==> config.mk <==
export PLATFORM = ihp-sg13g2
export DESIGN_NAME = branch_sequencer_flat
export DESIGN_NICKNAME = d
export VERILOG_FILES = /design/src/rtl/branch_sequencer_if.sv /design/src/rtl/branch_sequencer.sv /design/src/flat_wrapper.sv
export SDC_FILE = /design/constraint.sdc
export NUM_CORES = 1
export LEC_CHECK = 0
export ABC_AREA = 1
export BUFFER_PORTS_ARGS = -buffer_cell sg13g2_buf_4
export CORE_UTILIZATION = 45
export CTS_CLUSTER_DIAMETER = 30
export DETAILED_ROUTE_END_ITERATION = 8
export PLACE_DENSITY = 0.7
export SYNTH_ARGS = -nofsm -noshare
export SYNTH_HDL_FRONTEND = slang
export SYNTH_SLANG_ARGS = --single-unit
==> constraint.sdc <==
create_clock -name clk -period 6.35 [get_ports clk]
set_input_delay 1.27 -clock clk [delete_from_list [all_inputs] [get_ports clk]]
set_output_delay 1.27 -clock clk [all_outputs]
set_load 0.02 [all_outputs]
==> src/rtl/branch_sequencer_if.sv <==
// branch_sequencer_if
//   Bundles the request, redirect, trap, retire and performance-counter
//   signals of the branch sequencer.
//   Ports (signals):
//     req_*        : branch request from decode (valid/ready + operands)
//     redirect_*   : fetch redirect (valid/ready + target pc)
//     exception_*  : trap request (valid/ready + cause/tval)
//     done_*       : one-cycle retire pulse with architectural next pc
//     perf_*       : taken / not-taken / trap event counters
//   Modports: slave = the sequencer, master = its surroundings.
interface branch_sequencer_if #(
  parameter int XLEN = 32
);
  logic            req_valid;
  logic            req_ready;
  logic [XLEN-1:0] req_pc;
  logic [2:0]      req_funct3;
  logic [XLEN-1:0] req_immediate;
  logic [XLEN-1:0] req_rs1_value;
  logic [XLEN-1:0] req_rs2_value;
  logic            redirect_valid;
  logic            redirect_ready;
  logic [XLEN-1:0] redirect_pc;
  logic            exception_valid;
  logic            exception_ready;
  logic [3:0]      exception_cause;
  logic [XLEN-1:0] exception_tval;
  logic            done_valid;
  logic [XLEN-1:0] done_next_pc;
  logic [31:0]     perf_taken_count;
  logic [31:0]     perf_not_taken_count;
  logic [31:0]     perf_trap_count;

  modport slave (
    input  req_valid, req_pc, req_funct3, req_immediate, req_rs1_value,
           req_rs2_value, redirect_ready, exception_ready,
    output req_ready, redirect_valid, redirect_pc, exception_valid,
           exception_cause, exception_tval, done_valid, done_next_pc,
           perf_taken_count, perf_not_taken_count, perf_trap_count
  );

  modport master (
    output req_valid, req_pc, req_funct3, req_immediate, req_rs1_value,
           req_rs2_value, redirect_ready, exception_ready,
    input  req_ready, redirect_valid, redirect_pc, exception_valid,
           exception_cause, exception_tval, done_valid, done_next_pc,
           perf_taken_count, perf_not_taken_count, perf_trap_count
  );
endinterface

==> src/rtl/branch_sequencer.sv <==
// branch_sequencer
//   Takes one conditional branch from decode, evaluates it, then retires it
//   as not-taken, redirects fetch to the target, or raises a trap. The
//   misaligned-target trap is raised only for taken branches.
//   Ports:
//     clk   : clock
//     reset : asynchronous, active-high reset
//     bus   : branch_sequencer_if.slave (request, redirect, trap, retire,
//             performance counters)
//   Optional feature macro: BRANCH_SEQUENCER_PERF_COUNTERS_EN
//     defined   -> taken / not-taken / trap counters are live (wrap at 2^32)
//     undefined -> perf_* outputs are tied to zero
//
//   state    | meaning
//   IDLE     | ready for a new branch; retire pulse may be showing
//   EVALUATE | latched branch is being resolved (single cycle)
//   REDIRECT | taken branch waiting for fetch to accept the target
//   TRAP     | illegal or misaligned branch waiting for the trap unit
module branch_sequencer #(
  parameter int XLEN             = 32,
  parameter int MISALIGNED_CAUSE = 0,
  parameter int ILLEGAL_CAUSE    = 2
) (
  input logic              clk,
  input logic              reset,
  branch_sequencer_if.slave bus
);

  typedef enum logic [1:0] {IDLE, EVALUATE, REDIRECT, TRAP} state_t;

  state_t          state_q, state_d;
  logic [XLEN-1:0] pc_q, imm_q, rs1_q, rs2_q;
  logic [2:0]      funct3_q;
  logic [XLEN-1:0] redirect_pc_q, redirect_pc_d;
  logic [3:0]      cause_q, cause_d;
  logic [XLEN-1:0] tval_q, tval_d;
  logic            done_valid_q, done_valid_d;
  logic [XLEN-1:0] done_next_pc_q, done_next_pc_d;
  logic [XLEN-1:0] target, fallthrough;
  logic            taken, illegal, accept;

  assign target      = pc_q + imm_q;
  assign fallthrough = pc_q + XLEN'(4);
  assign illegal     = (funct3_q == 3'b010) || (funct3_q == 3'b011);
  assign accept      = (state_q == IDLE) && bus.req_valid;

  always_comb begin
    taken = 1'b0;
    case (funct3_q)
      3'b000: taken = (rs1_q == rs2_q);
      3'b001: taken = (rs1_q != rs2_q);
      3'b100: taken = ($signed(rs1_q) <  $signed(rs2_q));
      3'b101: taken = ($signed(rs1_q) >= $signed(rs2_q));
      3'b110: taken = (rs1_q <  rs2_q);
      3'b111: taken = (rs1_q >= rs2_q);
      default: taken = 1'b0;
    endcase
  end

  always_ff @(posedge clk or posedge reset) begin
    if (reset) state_q <= IDLE;
    else       state_q <= state_d;
  end

  always_comb begin
    state_d        = state_q;
    redirect_pc_d  = redirect_pc_q;
    cause_d        = cause_q;
    tval_d         = tval_q;
    done_valid_d   = 1'b0;
    done_next_pc_d = done_next_pc_q;
    case (state_q)
      IDLE: begin
        if (accept) state_d = EVALUATE;
      end
      EVALUATE: begin
        // An undefined funct3 traps before the condition is even considered.
        if (illegal) begin
          state_d = TRAP;
          cause_d = 4'(ILLEGAL_CAUSE);
          tval_d  = '0;
        end else if (taken && (target[1:0] != 2'b00)) begin
          state_d = TRAP;
          cause_d = 4'(MISALIGNED_CAUSE);
          tval_d  = target;
        end else if (taken) begin
          state_d       = REDIRECT;
          redirect_pc_d = target;
        end else begin
          state_d        = IDLE;
          done_valid_d   = 1'b1;
          done_next_pc_d = fallthrough;
        end
      end
      REDIRECT: begin
        if (bus.redirect_ready) begin
          state_d        = IDLE;
          done_valid_d   = 1'b1;
          done_next_pc_d = redirect_pc_q;
        end
      end
      TRAP: begin
        if (bus.exception_ready) state_d = IDLE;
      end
      default: state_d = IDLE;
    endcase
  end

  always_ff @(posedge clk or posedge reset) begin
    if (reset) begin
      pc_q           <= '0;
      imm_q          <= '0;
      rs1_q          <= '0;
      rs2_q          <= '0;
      funct3_q       <= '0;
      redirect_pc_q  <= '0;
      cause_q        <= '0;
      tval_q         <= '0;
      done_valid_q   <= 1'b0;
      done_next_pc_q <= '0;
    end else begin
      if (accept) begin
        pc_q     <= bus.req_pc;
        imm_q    <= bus.req_immediate;
        rs1_q    <= bus.req_rs1_value;
        rs2_q    <= bus.req_rs2_value;
        funct3_q <= bus.req_funct3;
      end
      redirect_pc_q  <= redirect_pc_d;
      cause_q        <= cause_d;
      tval_q         <= tval_d;
      done_valid_q   <= done_valid_d;
      done_next_pc_q <= done_next_pc_d;
    end
  end

  assign bus.req_ready       = (state_q == IDLE);
  assign bus.redirect_valid  = (state_q == REDIRECT);
  assign bus.redirect_pc     = redirect_pc_q;
  assign bus.exception_valid = (state_q == TRAP);
  assign bus.exception_cause = cause_q;
  assign bus.exception_tval  = tval_q;
  assign bus.done_valid      = done_valid_q;
  assign bus.done_next_pc    = done_next_pc_q;

`ifdef BRANCH_SEQUENCER_PERF_COUNTERS_EN
  logic [31:0] taken_cnt_q, not_taken_cnt_q, trap_cnt_q;
  logic        redirect_hs, trap_hs, not_taken_retire;

  assign redirect_hs      = (state_q == REDIRECT) && bus.redirect_ready;
  assign trap_hs          = (state_q == TRAP) && bus.exception_ready;
  assign not_taken_retire = (state_q == EVALUATE) && (state_d == IDLE);

  always_ff @(posedge clk or posedge reset) begin
    if (reset) begin
      taken_cnt_q     <= '0;
      not_taken_cnt_q <= '0;
      trap_cnt_q      <= '0;
    end else begin
      if (redirect_hs)      taken_cnt_q     <= taken_cnt_q + 32'd1;
      if (not_taken_retire) not_taken_cnt_q <= not_taken_cnt_q + 32'd1;
      if (trap_hs)          trap_cnt_q      <= trap_cnt_q + 32'd1;
    end
  end

  assign bus.perf_taken_count     = taken_cnt_q;
  assign bus.perf_not_taken_count = not_taken_cnt_q;
  assign bus.perf_trap_count      = trap_cnt_q;
`else
  assign bus.perf_taken_count     = '0;
  assign bus.perf_not_taken_count = '0;
  assign bus.perf_trap_count      = '0;
`endif

endmodule
==> src/flat_wrapper.sv <==
// flat-port wrapper written by rule: the top's interface ports become plain ports
module branch_sequencer_flat 
#(
  parameter int XLEN             = 32,
  parameter int MISALIGNED_CAUSE = 0,
  parameter int ILLEGAL_CAUSE    = 2
)
  (clk, reset, bus_req_valid, bus_req_pc, bus_req_funct3, bus_req_immediate, bus_req_rs1_value, bus_req_rs2_value, bus_redirect_ready, bus_exception_ready, bus_req_ready, bus_redirect_valid, bus_redirect_pc, bus_exception_valid, bus_exception_cause, bus_exception_tval, bus_done_valid, bus_done_next_pc, bus_perf_taken_count, bus_perf_not_taken_count, bus_perf_trap_count);
  branch_sequencer_if #(.XLEN(XLEN)) bus_i ();
  input logic clk;
  input logic reset;
  input wire logic [$bits(bus_i.req_valid)-1:0] bus_req_valid;
  input wire logic [$bits(bus_i.req_pc)-1:0] bus_req_pc;
  input wire logic [$bits(bus_i.req_funct3)-1:0] bus_req_funct3;
  input wire logic [$bits(bus_i.req_immediate)-1:0] bus_req_immediate;
  input wire logic [$bits(bus_i.req_rs1_value)-1:0] bus_req_rs1_value;
  input wire logic [$bits(bus_i.req_rs2_value)-1:0] bus_req_rs2_value;
  input wire logic [$bits(bus_i.redirect_ready)-1:0] bus_redirect_ready;
  input wire logic [$bits(bus_i.exception_ready)-1:0] bus_exception_ready;
  output wire logic [$bits(bus_i.req_ready)-1:0] bus_req_ready;
  output wire logic [$bits(bus_i.redirect_valid)-1:0] bus_redirect_valid;
  output wire logic [$bits(bus_i.redirect_pc)-1:0] bus_redirect_pc;
  output wire logic [$bits(bus_i.exception_valid)-1:0] bus_exception_valid;
  output wire logic [$bits(bus_i.exception_cause)-1:0] bus_exception_cause;
  output wire logic [$bits(bus_i.exception_tval)-1:0] bus_exception_tval;
  output wire logic [$bits(bus_i.done_valid)-1:0] bus_done_valid;
  output wire logic [$bits(bus_i.done_next_pc)-1:0] bus_done_next_pc;
  output wire logic [$bits(bus_i.perf_taken_count)-1:0] bus_perf_taken_count;
  output wire logic [$bits(bus_i.perf_not_taken_count)-1:0] bus_perf_not_taken_count;
  output wire logic [$bits(bus_i.perf_trap_count)-1:0] bus_perf_trap_count;
  assign bus_i.req_valid = bus_req_valid;
  assign bus_i.req_pc = bus_req_pc;
  assign bus_i.req_funct3 = bus_req_funct3;
  assign bus_i.req_immediate = bus_req_immediate;
  assign bus_i.req_rs1_value = bus_req_rs1_value;
  assign bus_i.req_rs2_value = bus_req_rs2_value;
  assign bus_i.redirect_ready = bus_redirect_ready;
  assign bus_i.exception_ready = bus_exception_ready;
  assign bus_req_ready = bus_i.req_ready;
  assign bus_redirect_valid = bus_i.redirect_valid;
  assign bus_redirect_pc = bus_i.redirect_pc;
  assign bus_exception_valid = bus_i.exception_valid;
  assign bus_exception_cause = bus_i.exception_cause;
  assign bus_exception_tval = bus_i.exception_tval;
  assign bus_done_valid = bus_i.done_valid;
  assign bus_done_next_pc = bus_i.done_next_pc;
  assign bus_perf_taken_count = bus_i.perf_taken_count;
  assign bus_perf_not_taken_count = bus_i.perf_not_taken_count;
  assign bus_perf_trap_count = bus_i.perf_trap_count;
  branch_sequencer #(.XLEN(XLEN), .MISALIGNED_CAUSE(MISALIGNED_CAUSE), .ILLEGAL_CAUSE(ILLEGAL_CAUSE)) u_core (.clk(clk), .reset(reset), .bus(bus_i));
endmodule
==> impl_metrics.csv, run 1 <==
group,metric,value,unit
power_and_ir_drop,p_leak,1420,nW
clocking,postCtsSetupBuffers,0,
synthesis,synth_cells,1567,
place,gp_congestion,0.550,
grt,grt.metal4_usage,0.000324,
final_layout,nNetsFinal,2075,
timing,skew,0.00911,ns
synthesis,ys_warn_count,1,
route,ant_nets,0,
place,port_buffers,236,
route,via_per_inst,5.38,
grt,gr-total-overflow,0,
die,taps,0,
power_and_ir_drop,internal_power,6.09,mW
power_and_ir_drop,clkPwrFrac,0.319,
synthesis,synth_area,22400,sq um
synthesis,ys_types,32,
synthesis,avgSynthCellArea,14.3,sq um
setup_path,end_kind,"flop",
grt,grt_pass1_wl,75500,microns
clocking,cts_tree,"done",
clocking,ctsHoldBuffers,0,
clocking,clockRootBuffer,"buf_8",
final_layout,fin_util,0.623,
timing,fin_crit_sh,0.536,
grt,metal3_usage,0.156,
status,status,"complete, but fails checks",
final_layout,area_growth,35.9,%
timing,hold_viol_final,0,
timing,rsz0062_at_grt,"false",
die,row_count,58,
final_layout,diodes,0,
clocking,clk_path_buf_depth,3,
route,first_pass_iters,4,
synthesis,synth_seq_cells,231,
route,post-route-drc-count,0,
final_layout,mostFrequentLayoutCells,"284 x nand2_1, 244 x inv_1, 236 x buf_4",
setup_path,crit_top_cell,"o21ai_1",
grt,grt_start_max_net_pins,17,
grt,use_metal2,0.238,
route,drt-metal2-wl,27100,microns
die,start_util,0.459,
synthesis,synthSimpleGateAreaFrac,0.205,
synthesis,ys.flop_type,"dfrbpq_1",
power_and_ir_drop,swShare,0.297,
min_path,hp-class,"reg -> reg",
timing,final-max-slew-violation-count,0,
setup_path,r2r_setup_slack,2.95,ns
setup_path,critPathKind,"reg -> reg",
grt,top_usage_layer,"Metal2",
die,dieArea,66600,sq um
power_and_ir_drop,p_total,8.66,mW
route,vias,10700,
die,io_pins,336,
final_layout,final_common_cell,"nand2_1",
timing,setup_tns,0,ns
route,initialDrtViolationCount,499,
timing,tightest_slew,0.316,ns
setup_path,worstPathArrival,3.65,ns
synthesis,synth_xor_area_frac,0.0201,
grt,grt_use_total,0.0967,
timing,fanout_violations,1,
die,dieWidth,258,microns
synthesis,synth_compound_area_frac,0.115,
synthesis,synth_comb_area_leader,"simple AND/OR/NAND/NOR gates",
setup_path,reg2reg_depth,28,
timing,layout_min_cycle_time,3.40,ns
grt,antenna_found_initial,0,
setup_path,slowest_stage,"nor2_1",
timing,relSlewSlack,0.874,
clocking,path_clk_slew,0.02,ns
power_and_ir_drop,ir_drop,8.37,mV
setup_path,reg2reg_from,"u_core.rs2_q[5]",
setup_path,r2r-end,"u_core.bus.done_next_pc[23]",
power_and_ir_drop,combinationalPowerShare,0.312,
timing,timing.hold.ws,0.295,ns
status,violations,"fanout limit",
die,fp.dieH,258,microns
final_layout,layout-drive-gt1-share,0.195,
clocking,cts_buffers,77,
clocking,h-tree-depth,4,
timing,setup_viol,0,
setup_path,slowest_delay,0.22,ns
grt,grt_pass1_vias,11000,
route,metal3WireLength,22200,microns
route,routed_wl,50100,microns
synthesis,yosysSeqAreaShare,0.505,
setup_path,cp.required,6.60,ns
setup_path,start_kind,"flop",
setup_path,worstPathMaxFanout,8,
die,core-area,48800,sq um
synthesis,synth_mux_area_frac,0.0438,
setup_path,crit_start,"u_core.rs2_q[5]",
setup_path,crit_end,"u_core.bus.done_next_pc[23]",
timing,clock.fmax,0.294,GHz
final_layout,nFillCells,2458,
place,dp.final_hpwl,39900,microns
power_and_ir_drop,powerDensity,285,nW/um^2
route,dr_wl_metal4,760,microns
clocking,clkLatencyLatePin,0.39,ns
power_and_ir_drop,p_seq_frac,0.368,
clocking,cts_sinks,231,
power_and_ir_drop,switching_power,2.57,mW
route,avgRoutedWirePerCell,25.3,microns
clocking,ctsResizeCount,0,
job,drv_cap,0,
[cell usage after synthesis (2+ instances only)]
master | number | area share
nand2_1 | 284 | 0.092
inv_1 | 234 | 0.057
dfrbpq_1 | 231 | 0.51
nor2_1 | 153 | 0.050
buf_1 | 143 | 0.046
o21ai_1 | 133 | 0.054
a21oi_1 | 128 | 0.052
mux2_1 | 53 | 0.043
nand3_1 | 50 | 0.020
nand2b_1 | 25 | 0.010
xnor2_1 | 23 | 0.015
nor2_2 | 16 | 0.0078
nor2b_1 | 13 | 0.0053
a22oi_1 | 12 | 0.0058
nand2_2 | 12 | 0.0058
nor3_1 | 9 | 0.0036
xor2_1 | 8 | 0.0052
inv_2 | 7 | 0.0023
nand3b_1 | 5 | 0.0028
nor4_1 | 5 | 0.0024
buf_8 | 4 | 0.0042
nand4_1 | 4 | 0.0019
and2_1 | 3 | 0.0012
a21o_1 | 2 | 0.0011
a221oi_1 | 2 | 0.0013
and3_1 | 2 | 0.0011
[area by class of cell]
class | count | area (sq um) | share of cell area
clock buffer | 96 | 4090 | 0.134
clock inverter | 25 | 189 | 0.00620
inverter | 242 | 1340 | 0.0439
multi-input combinational | 945 | 8580 | 0.282
sequential | 231 | 11300 | 0.372
tie | 99 | 719 | 0.0236
timing repair buffer | 343 | 4200 | 0.138
[power groups by stage]
stage | clock, mW | sequential (mW) | combinational, mW
2_1_floorplan | 0 | 3.29 | 1.74
3_3_place_gp | 0 | 3.19 | 2.62
3_5_place_dp | 0 | 3.20 | 2.67
4_1_cts | 2.78 | 3.20 | 2.71
5_1_grt | 2.85 | 3.25 | 3.03
6_report | 2.77 | 3.19 | 2.71
[metal layers]
layer / vias to the layer above / share of wire
Metal4: 0 / 0.015
Metal3: 135 / 0.44
Metal1: 5732 / -
Metal5: - / 0
Metal2: 4784 / 0.54
[how the worst min path moves through the flow]
stage / start / endpoint / slack (ns) / depth (start not counted)
final: u_core.bus.redirect_pc[0] / u_core.bus.redirect_pc[0] / 0.30 / 2
after detailed placement: u_core.bus.redirect_pc[0] / u_core.bus.redirect_pc[0] / 0.28 / 2
after global placement: u_core.bus.redirect_pc[0] / u_core.bus.redirect_pc[0] / 0.28 / 2
after global routing: u_core.bus.done_next_pc[19] / u_core.bus.done_next_pc[19] / 0.31 / 2
after CTS: u_core.bus.redirect_pc[0] / u_core.bus.redirect_pc[0] / 0.29 / 2
after floorplan: u_core.rs1_q[12] / u_core.rs1_q[12] / 0.28 / 2
[sequential cells by signal, indices dropped and copies added (netlist names)]
register	flops
u_core.bus.done_next_pc	32
u_core.bus.exception_tval	32
u_core.imm_q	32
u_core.bus.done_valid	1
u_core.bus.redirect_pc	32
u_core.pc_q	32
u_core.state_q	2
u_core.funct3_q	3
u_core.rs2_q	32
u_core.bus.exception_cause	1
u_core.rs1_q	32
[cells by family (layout without fill, tap and decap cells)]
kind of cell,Yosys count,count (layout)
other,1,99
AOI/OAI and AO/OA,278,278
buffers and inverters,390,706
and+or+nand+nor,582,582
DFF,231,231
xor gates and xnor gates,31,31
muxes,54,54
[critical path, delay by kind of cell (launching register included)]
kind	cells	cell delay [ns]
AO/OA/AOI/OAI	11	0.85
flip-flops	1	0.19
buffers and inverters	7	1.15
AND/OR/NAND/NOR	10	1.05
[through the flow]
stage | worst slack (ns) | instances | cell area (sq um)
6_report | 2.95 | 1981 | 30400
5_1_grt | 2.57 | 1981 | 30400
4_1_cts | 2.97 | 1981 | 30400
3_5_place_dp | 3.01 | 1860 | 26200
3_3_place_gp | 3.17 | 1860 | 26200
2_1_floorplan | 0.964 | 1665 | 23100
Note: power is estimated with default switching activity, not from simulation.
==> run 2: changes to the inputs <==
--- a/config.mk
+++ b/config.mk
@@ -10,7 +10,7 @@
 export CORE_UTILIZATION = 45
 export CTS_CLUSTER_DIAMETER = 30
 export DETAILED_ROUTE_END_ITERATION = 8
-export PLACE_DENSITY = 0.7
+export PLACE_DENSITY = 0.73
 export SYNTH_ARGS = -nofsm -noshare
 export SYNTH_HDL_FRONTEND = slang
 export SYNTH_SLANG_ARGS = --single-unit
==> constraint.sdc (replaced) <==
create_clock -name clk -period 2.8 [get_ports clk]
set_input_delay 0.56 -clock clk [delete_from_list [all_inputs] [get_ports clk]]
set_output_delay 0.56 -clock clk [all_outputs]
set_load 0.02 [all_outputs]
==> run 2 against run 1 <==
Compared with the run above: the flow finishes with violations (fanout limit, setup timing); register-to-register slack worse by 3.0 ns; sequential power is 130% higher; die area stayed put; largest power group unchanged.
==> impl_metrics.csv, run 2 (synthesis results as in run 1) <==
group,metric,value,unit
status,status,"complete, but fails checks",
status,violations,"fanout limit, setup timing",
place,dp.final_hpwl,40700,microns
timing,final-max-slew-violation-count,0,
grt,antenna_found_initial,0,
timing,setup_slack,-0.0405,ns
final_layout,nFillCells,2293,
route,routed_wl,54200,microns
timing,tightest_slew,0.333,ns
final_layout,fin_util,0.649,
route,avgRoutedWirePerCell,25.5,microns
route,ant_nets,0,
final_layout,nNetsFinal,2218,
min_path,hp-class,"reg -> reg",
route,drt-metal2-wl,29400,microns
final_layout,final_common_cell,"nand2_1",
place,dpl_cell_area,26400,sq um
clocking,cts_buffers,79,
clocking,h-tree-depth,4,
setup_path,slowest_delay,0.19,ns
setup_path,worstPathArrival,3.11,ns
setup_path,crit_top_cell,"buf_1",
route,metal3WireLength,22800,microns
job,drv_cap,0,
setup_path,cp.required,3.07,ns
timing,relSlewSlack,0.867,
timing,hold_viol_final,0,
timing,fanout_violations,1,
die,row_count,58,
die,io_pins,336,
grt,grt_start_max_net_pins,17,
final_layout,final_cells,2125,
place,placed_cells,1879,
setup_path,slowest_stage,"dfrbpq_2",
setup_path,cp_top_family,"buffers and inverters",
final_layout,multiInputGateArea,8720,sq um
route,first_pass_iters,5,
grt,grt_pass1_vias,11000,
timing,rsz0062_at_grt,"true",
die,core-area,48800,sq um
clocking,path_clk_slew,0.02,ns
timing,fin_crit_sh,1.01,
clocking,cts_tree,"done",
die,fp.dieH,258,microns
final_layout,seq_area,11300,sq um
die,start_util,0.459,
route,dr_wl_metal4,1960,microns
place,gp_congestion,0.558,
final_layout,area_growth,41.6,%
setup_path,start_kind,"flop",
setup_path,critPathKind,"reg -> reg",
die,taps,0,
route,post-route-drc-count,0,
place,port_buffers,236,
final_layout,layout-drive-gt1-share,0.217,
route,via_per_inst,5.41,
timing,skew,0.0106,ns
power_and_ir_drop,powerDensity,643,nW/um^2
setup_path,critical_path_buf_inv_count,29,
power_and_ir_drop,p_total,20.4,mW
timing,setup_tns,-0.0755,ns
grt,grt_use_total,0.0993,
timing,setup_viol,3,
setup_path,worstPathMaxFanout,3,
timing,layout_min_cycle_time,2.84,ns
die,dieWidth,258,microns
setup_path,end_kind,"flop",
route,initialDrtViolationCount,690,
clocking,clockRootBuffer,"buf_8",
clocking,ctsHoldBuffers,0,
power_and_ir_drop,ir_drop,18.5,mV
grt,grt_pass1_wl,77300,microns
route,vias,11500,
place,dpl_worst_slack,0.0249,ns
power_and_ir_drop,p_leak,1370,nW
grt,gr-total-overflow,0,
die,dieArea,66600,sq um
clocking,clkLatencyLatePin,0.39,ns
final_layout,mostFrequentLayoutCells,"255 x nand2_1, 243 x inv_1, 240 x buf_4",
timing,timing.hold.ws,0.291,ns
clocking,clk_path_buf_depth,3,
final_layout,final_area,31700,sq um
final_layout,diodes,0,
timing,clock.fmax,0.352,GHz
clocking,cts_sinks,231,
run 2: layout make-up:
| cell class | count | share of cell area |
|---|---|---|
| clock buffers | 94 | 0.127 |
| clock inverters | 30 | 0.00653 |
| inverters | 242 | 0.0424 |
| multi-input cells | 945 | 0.275 |
| flip-flops and latches | 231 | 0.357 |
| tie cells | 99 | 0.0227 |
| repair buffers | 484 | 0.169 |
run 2: path summary, 6_finish.rpt:
kind | from | endpoint | slack [ns] | cells past startpoint
worst max-delay path | u_core.pc_q[3] | u_core.bus.done_next_pc[8] | -0.04 | 39
worst min-delay path | u_core.bus.redirect_pc[0] | u_core.bus.redirect_pc[0] | 0.29 | 2
worst max register to register | u_core.pc_q[3] | u_core.bus.done_next_pc[8] | -0.04 | 39
worst min register to register | u_core.bus.redirect_pc[0] | u_core.bus.redirect_pc[0] | 0.29 | 2
max in group asynchronous | reset | u_core.rs2_q[0] | 1.60 | 5
min in group asynchronous | reset | u_core.rs1_q[25] | 0.65 | 3
run 2: layer usage:
metal	vias up	part of all wire	track usage
Metal3	334	0.42	0.156
Metal4	2	0.036	0
Metal2	5136	0.54	0.250
Metal5	-	0.00013	0
Metal1	6014	-	-
run 2: repair_timing:
item / CTS / global route
gates resized for setup: 1 / 50
setup buffers: 0 / 125
pin swaps: 0 / 25
endpoints found under the setup margin: 2 / 48
run 2: worst min-delay path, delay by kind of cell (launching register included):
family | cells | cell delay (ns)
buffers and inverters | 1 | 0.04
flip-flops | 1 | 0.17
AND/OR/NAND/NOR | 1 | 0.04
run 2: report_power, final:
part,internal [mW],switching (mW)
combinational,2.91,4.04
sequential,6.62,0.623
clock,4.62,1.57
total,14.2,6.23
==> run 3: changes to the inputs <==
--- a/config.mk
+++ b/config.mk
@@ -7,10 +7,11 @@
 export LEC_CHECK = 0
 export ABC_AREA = 1
 export BUFFER_PORTS_ARGS = -buffer_cell sg13g2_buf_4
+export CORE_ASPECT_RATIO = 1.25
 export CORE_UTILIZATION = 45
 export CTS_CLUSTER_DIAMETER = 30
 export DETAILED_ROUTE_END_ITERATION = 8
-export PLACE_DENSITY = 0.73
+export PLACE_DENSITY = 0.7
 export SYNTH_ARGS = -nofsm -noshare
 export SYNTH_HDL_FRONTEND = slang
 export SYNTH_SLANG_ARGS = --single-unit
==> constraint.sdc (replaced) <==
create_clock -name clk -period 3.05 [get_ports clk]
set_input_delay 0.61 -clock clk [delete_from_list [all_inputs] [get_ports clk]]
set_output_delay 0.61 -clock clk [all_outputs]
set_load 0.02 [all_outputs]
==> run 3 against run 2 <==
Compared with the run above: the flow now finishes without violations; maximum frequency rose by 2.7%; cell count fell by 6.5%; first-iteration DRC count fell by 30%; critical path type unchanged; largest cell class unchanged; highest routed layer is now Metal4.
==> impl_metrics.csv, run 3 (synthesis results as in run 1) <==
group,metric,value,unit
final_layout,diodes,0,
job,drv_cap,0,
final_layout,final_common_cell,"nand2_1",
setup_path,critPathKind,"reg -> reg",
route,post-route-drc-count,0,
die,dieArea,66700,sq um
timing,layout_min_cycle_time,2.77,ns
route,routed_wl,49300,microns
timing,clock.fmax,0.362,GHz
clocking,clockRootBuffer,"buf_8",
power_and_ir_drop,p_leak,1450,nW
route,first_pass_iters,4,
final_layout,layout-drive-gt1-share,0.192,
die,fp.dieH,284,microns
die,start_util,0.457,
clocking,path_clk_slew,0.02,ns
power_and_ir_drop,powerDensity,564,nW/um^2
setup_path,cp.required,3.24,ns
route,dr_wl_metal4,1040,microns
final_layout,mostFrequentLayoutCells,"277 x nand2_1, 243 x inv_1, 237 x buf_4",
die,core-area,48900,sq um
setup_path,end_kind,"flop",
status,status,"completed",
min_path,whs_path_depth,2,
clocking,cts_sinks,231,
final_layout,area_growth,32.3,%
setup_path,reg2reg_depth,37,
setup_path,crit_top_cell,"nor2_2",
timing,timing.hold.ws,0.300,ns
timing,setup_slack,0.285,ns
setup_path,worstPathMaxFanout,5,
min_path,hp-class,"reg -> reg",
place,port_buffers,236,
clocking,clk_path_buf_depth,3,
final_layout,final_area,29600,sq um
setup_path,start_kind,"flop",
min_path,min_from,"u_core.bus.done_next_pc[18]",
die,taps,0,
clocking,cts_buffers,57,
grt,grt_use_total,0.0952,
timing,hold_viol_final,0,
route,metal3WireLength,21400,microns
route,via_per_inst,5.33,
clocking,cts_tree,"done",
setup_path,slowest_stage,"dfrbpq_2",
route,ant_nets,0,
die,io_pins,336,
setup_path,reg2reg_from,"u_core.pc_q[2]",
min_path,whs_endpoint,"u_core.bus.done_next_pc[18]",
route,avgRoutedWirePerCell,24.8,microns
final_layout,nNetsFinal,2085,
setup_path,r2r-end,"u_core.bus.done_next_pc[31]",
grt,grt_pass1_vias,10800,
route,initialDrtViolationCount,486,
timing,setup_tns,0,ns
setup_path,r2r_setup_slack,0.28,ns
place,dpl_cell_area,26300,sq um
final_layout,nFillCells,2509,
timing,setup_viol,0,
place,dp.final_hpwl,39800,microns
final_layout,final_cells,1986,
setup_path,slowest_delay,0.21,ns
die,dieWidth,235,microns
place,gp_congestion,0.595,
place,placed_cells,1869,
timing,skew,0.0113,ns
timing,final-max-slew-violation-count,0,
timing,tightest_slew,0.320,ns
grt,grt_pass1_wl,74100,microns
route,vias,10600,
timing,relSlewSlack,0.872,
grt,antenna_found_initial,0,
power_and_ir_drop,ir_drop,17.0,mV
clocking,h-tree-depth,3,
grt,grt_start_max_net_pins,9,
setup_path,worstPathArrival,2.96,ns
route,drt-metal2-wl,26800,microns
clocking,clkLatencyLatePin,0.32,ns
place,dpl_worst_slack,0.231,ns
die,row_count,65,
timing,fin_crit_sh,0.907,
timing,fanout_violations,0,
route,routed.top_layer,"Metal4",
grt,gr-total-overflow,0,
run 3: cell count changes in the layout (fill, tap and decap cells not counted), sizes merged:
cell  delta
inv      -9
buf    -130
run 3: power by group:
group	internal (mW)	switching (mW)	total, mW
sequential	6.07	0.566	6.64
combinational	2.37	3.35	5.72
clock	3.16	1.19	4.35
total	11.6	5.11	16.7
run 3: metrics by stage:
| stage | util | power, mW |
|---|---|---|
| global placement | 0.537 | 12.1 |
| CTS | 0.601 | 16.7 |
| finish | 0.605 | 16.7 |
| floorplan | - | 10.4 |
| detailed placement | 0.537 | 12.3 |
| global route | 0.605 | 17.7 |
run 3: worst max-delay path by stage:
stage | startpoint | to | slack, ns | depth (start not counted)
3_3_place_gp | u_core.pc_q[0] | u_core.bus.exception_tval[31] | 0.31 | 36
6_report | u_core.pc_q[2] | u_core.bus.done_next_pc[31] | 0.28 | 37
4_1_cts | u_core.pc_q[2] | u_core.bus.done_next_pc[31] | 0.22 | 37
2_1_floorplan | reset | u_core.bus.done_next_pc[0] | 0.25 | 1
3_5_place_dp | u_core.pc_q[2] | u_core.bus.done_next_pc[31] | 0.23 | 37
5_1_grt | u_core.pc_q[2] | u_core.bus.done_next_pc[31] | -0.04 | 37
run 3: area by class of cell:
class | instances | area, sq um | share of cell area
Clock buffer | 75 | 3010 | 0.102
Tie cell | 99 | 719 | 0.0243
Sequential cell | 231 | 11300 | 0.382
Timing Repair Buffer | 373 | 4470 | 0.151
Inverter | 242 | 1340 | 0.0451
Clock inverter | 21 | 152 | 0.00514
Multi-Input combinational cell | 945 | 8610 | 0.291
run 3: worst max-delay path, delay by kind of cell (launching register included):
kind,cells,cell delay [ns]
simple gates,30,2.07
buf+inv,5,0.20
flops,1,0.21
compound gates,2,0.13
run 3: repair_timing:
item,in CTS,in global routing
endpoints found under the setup margin,0,9
hold buffers,0,0
setup buffers,0,21
gates resized for setup,0,11
run 3: per-layer routing:
layer,vias up,GRT usage
Metal5,-,0
Metal4,0,0.000323
Metal3,169,0.150
Metal2,4680,0.239
Metal1,5740,-
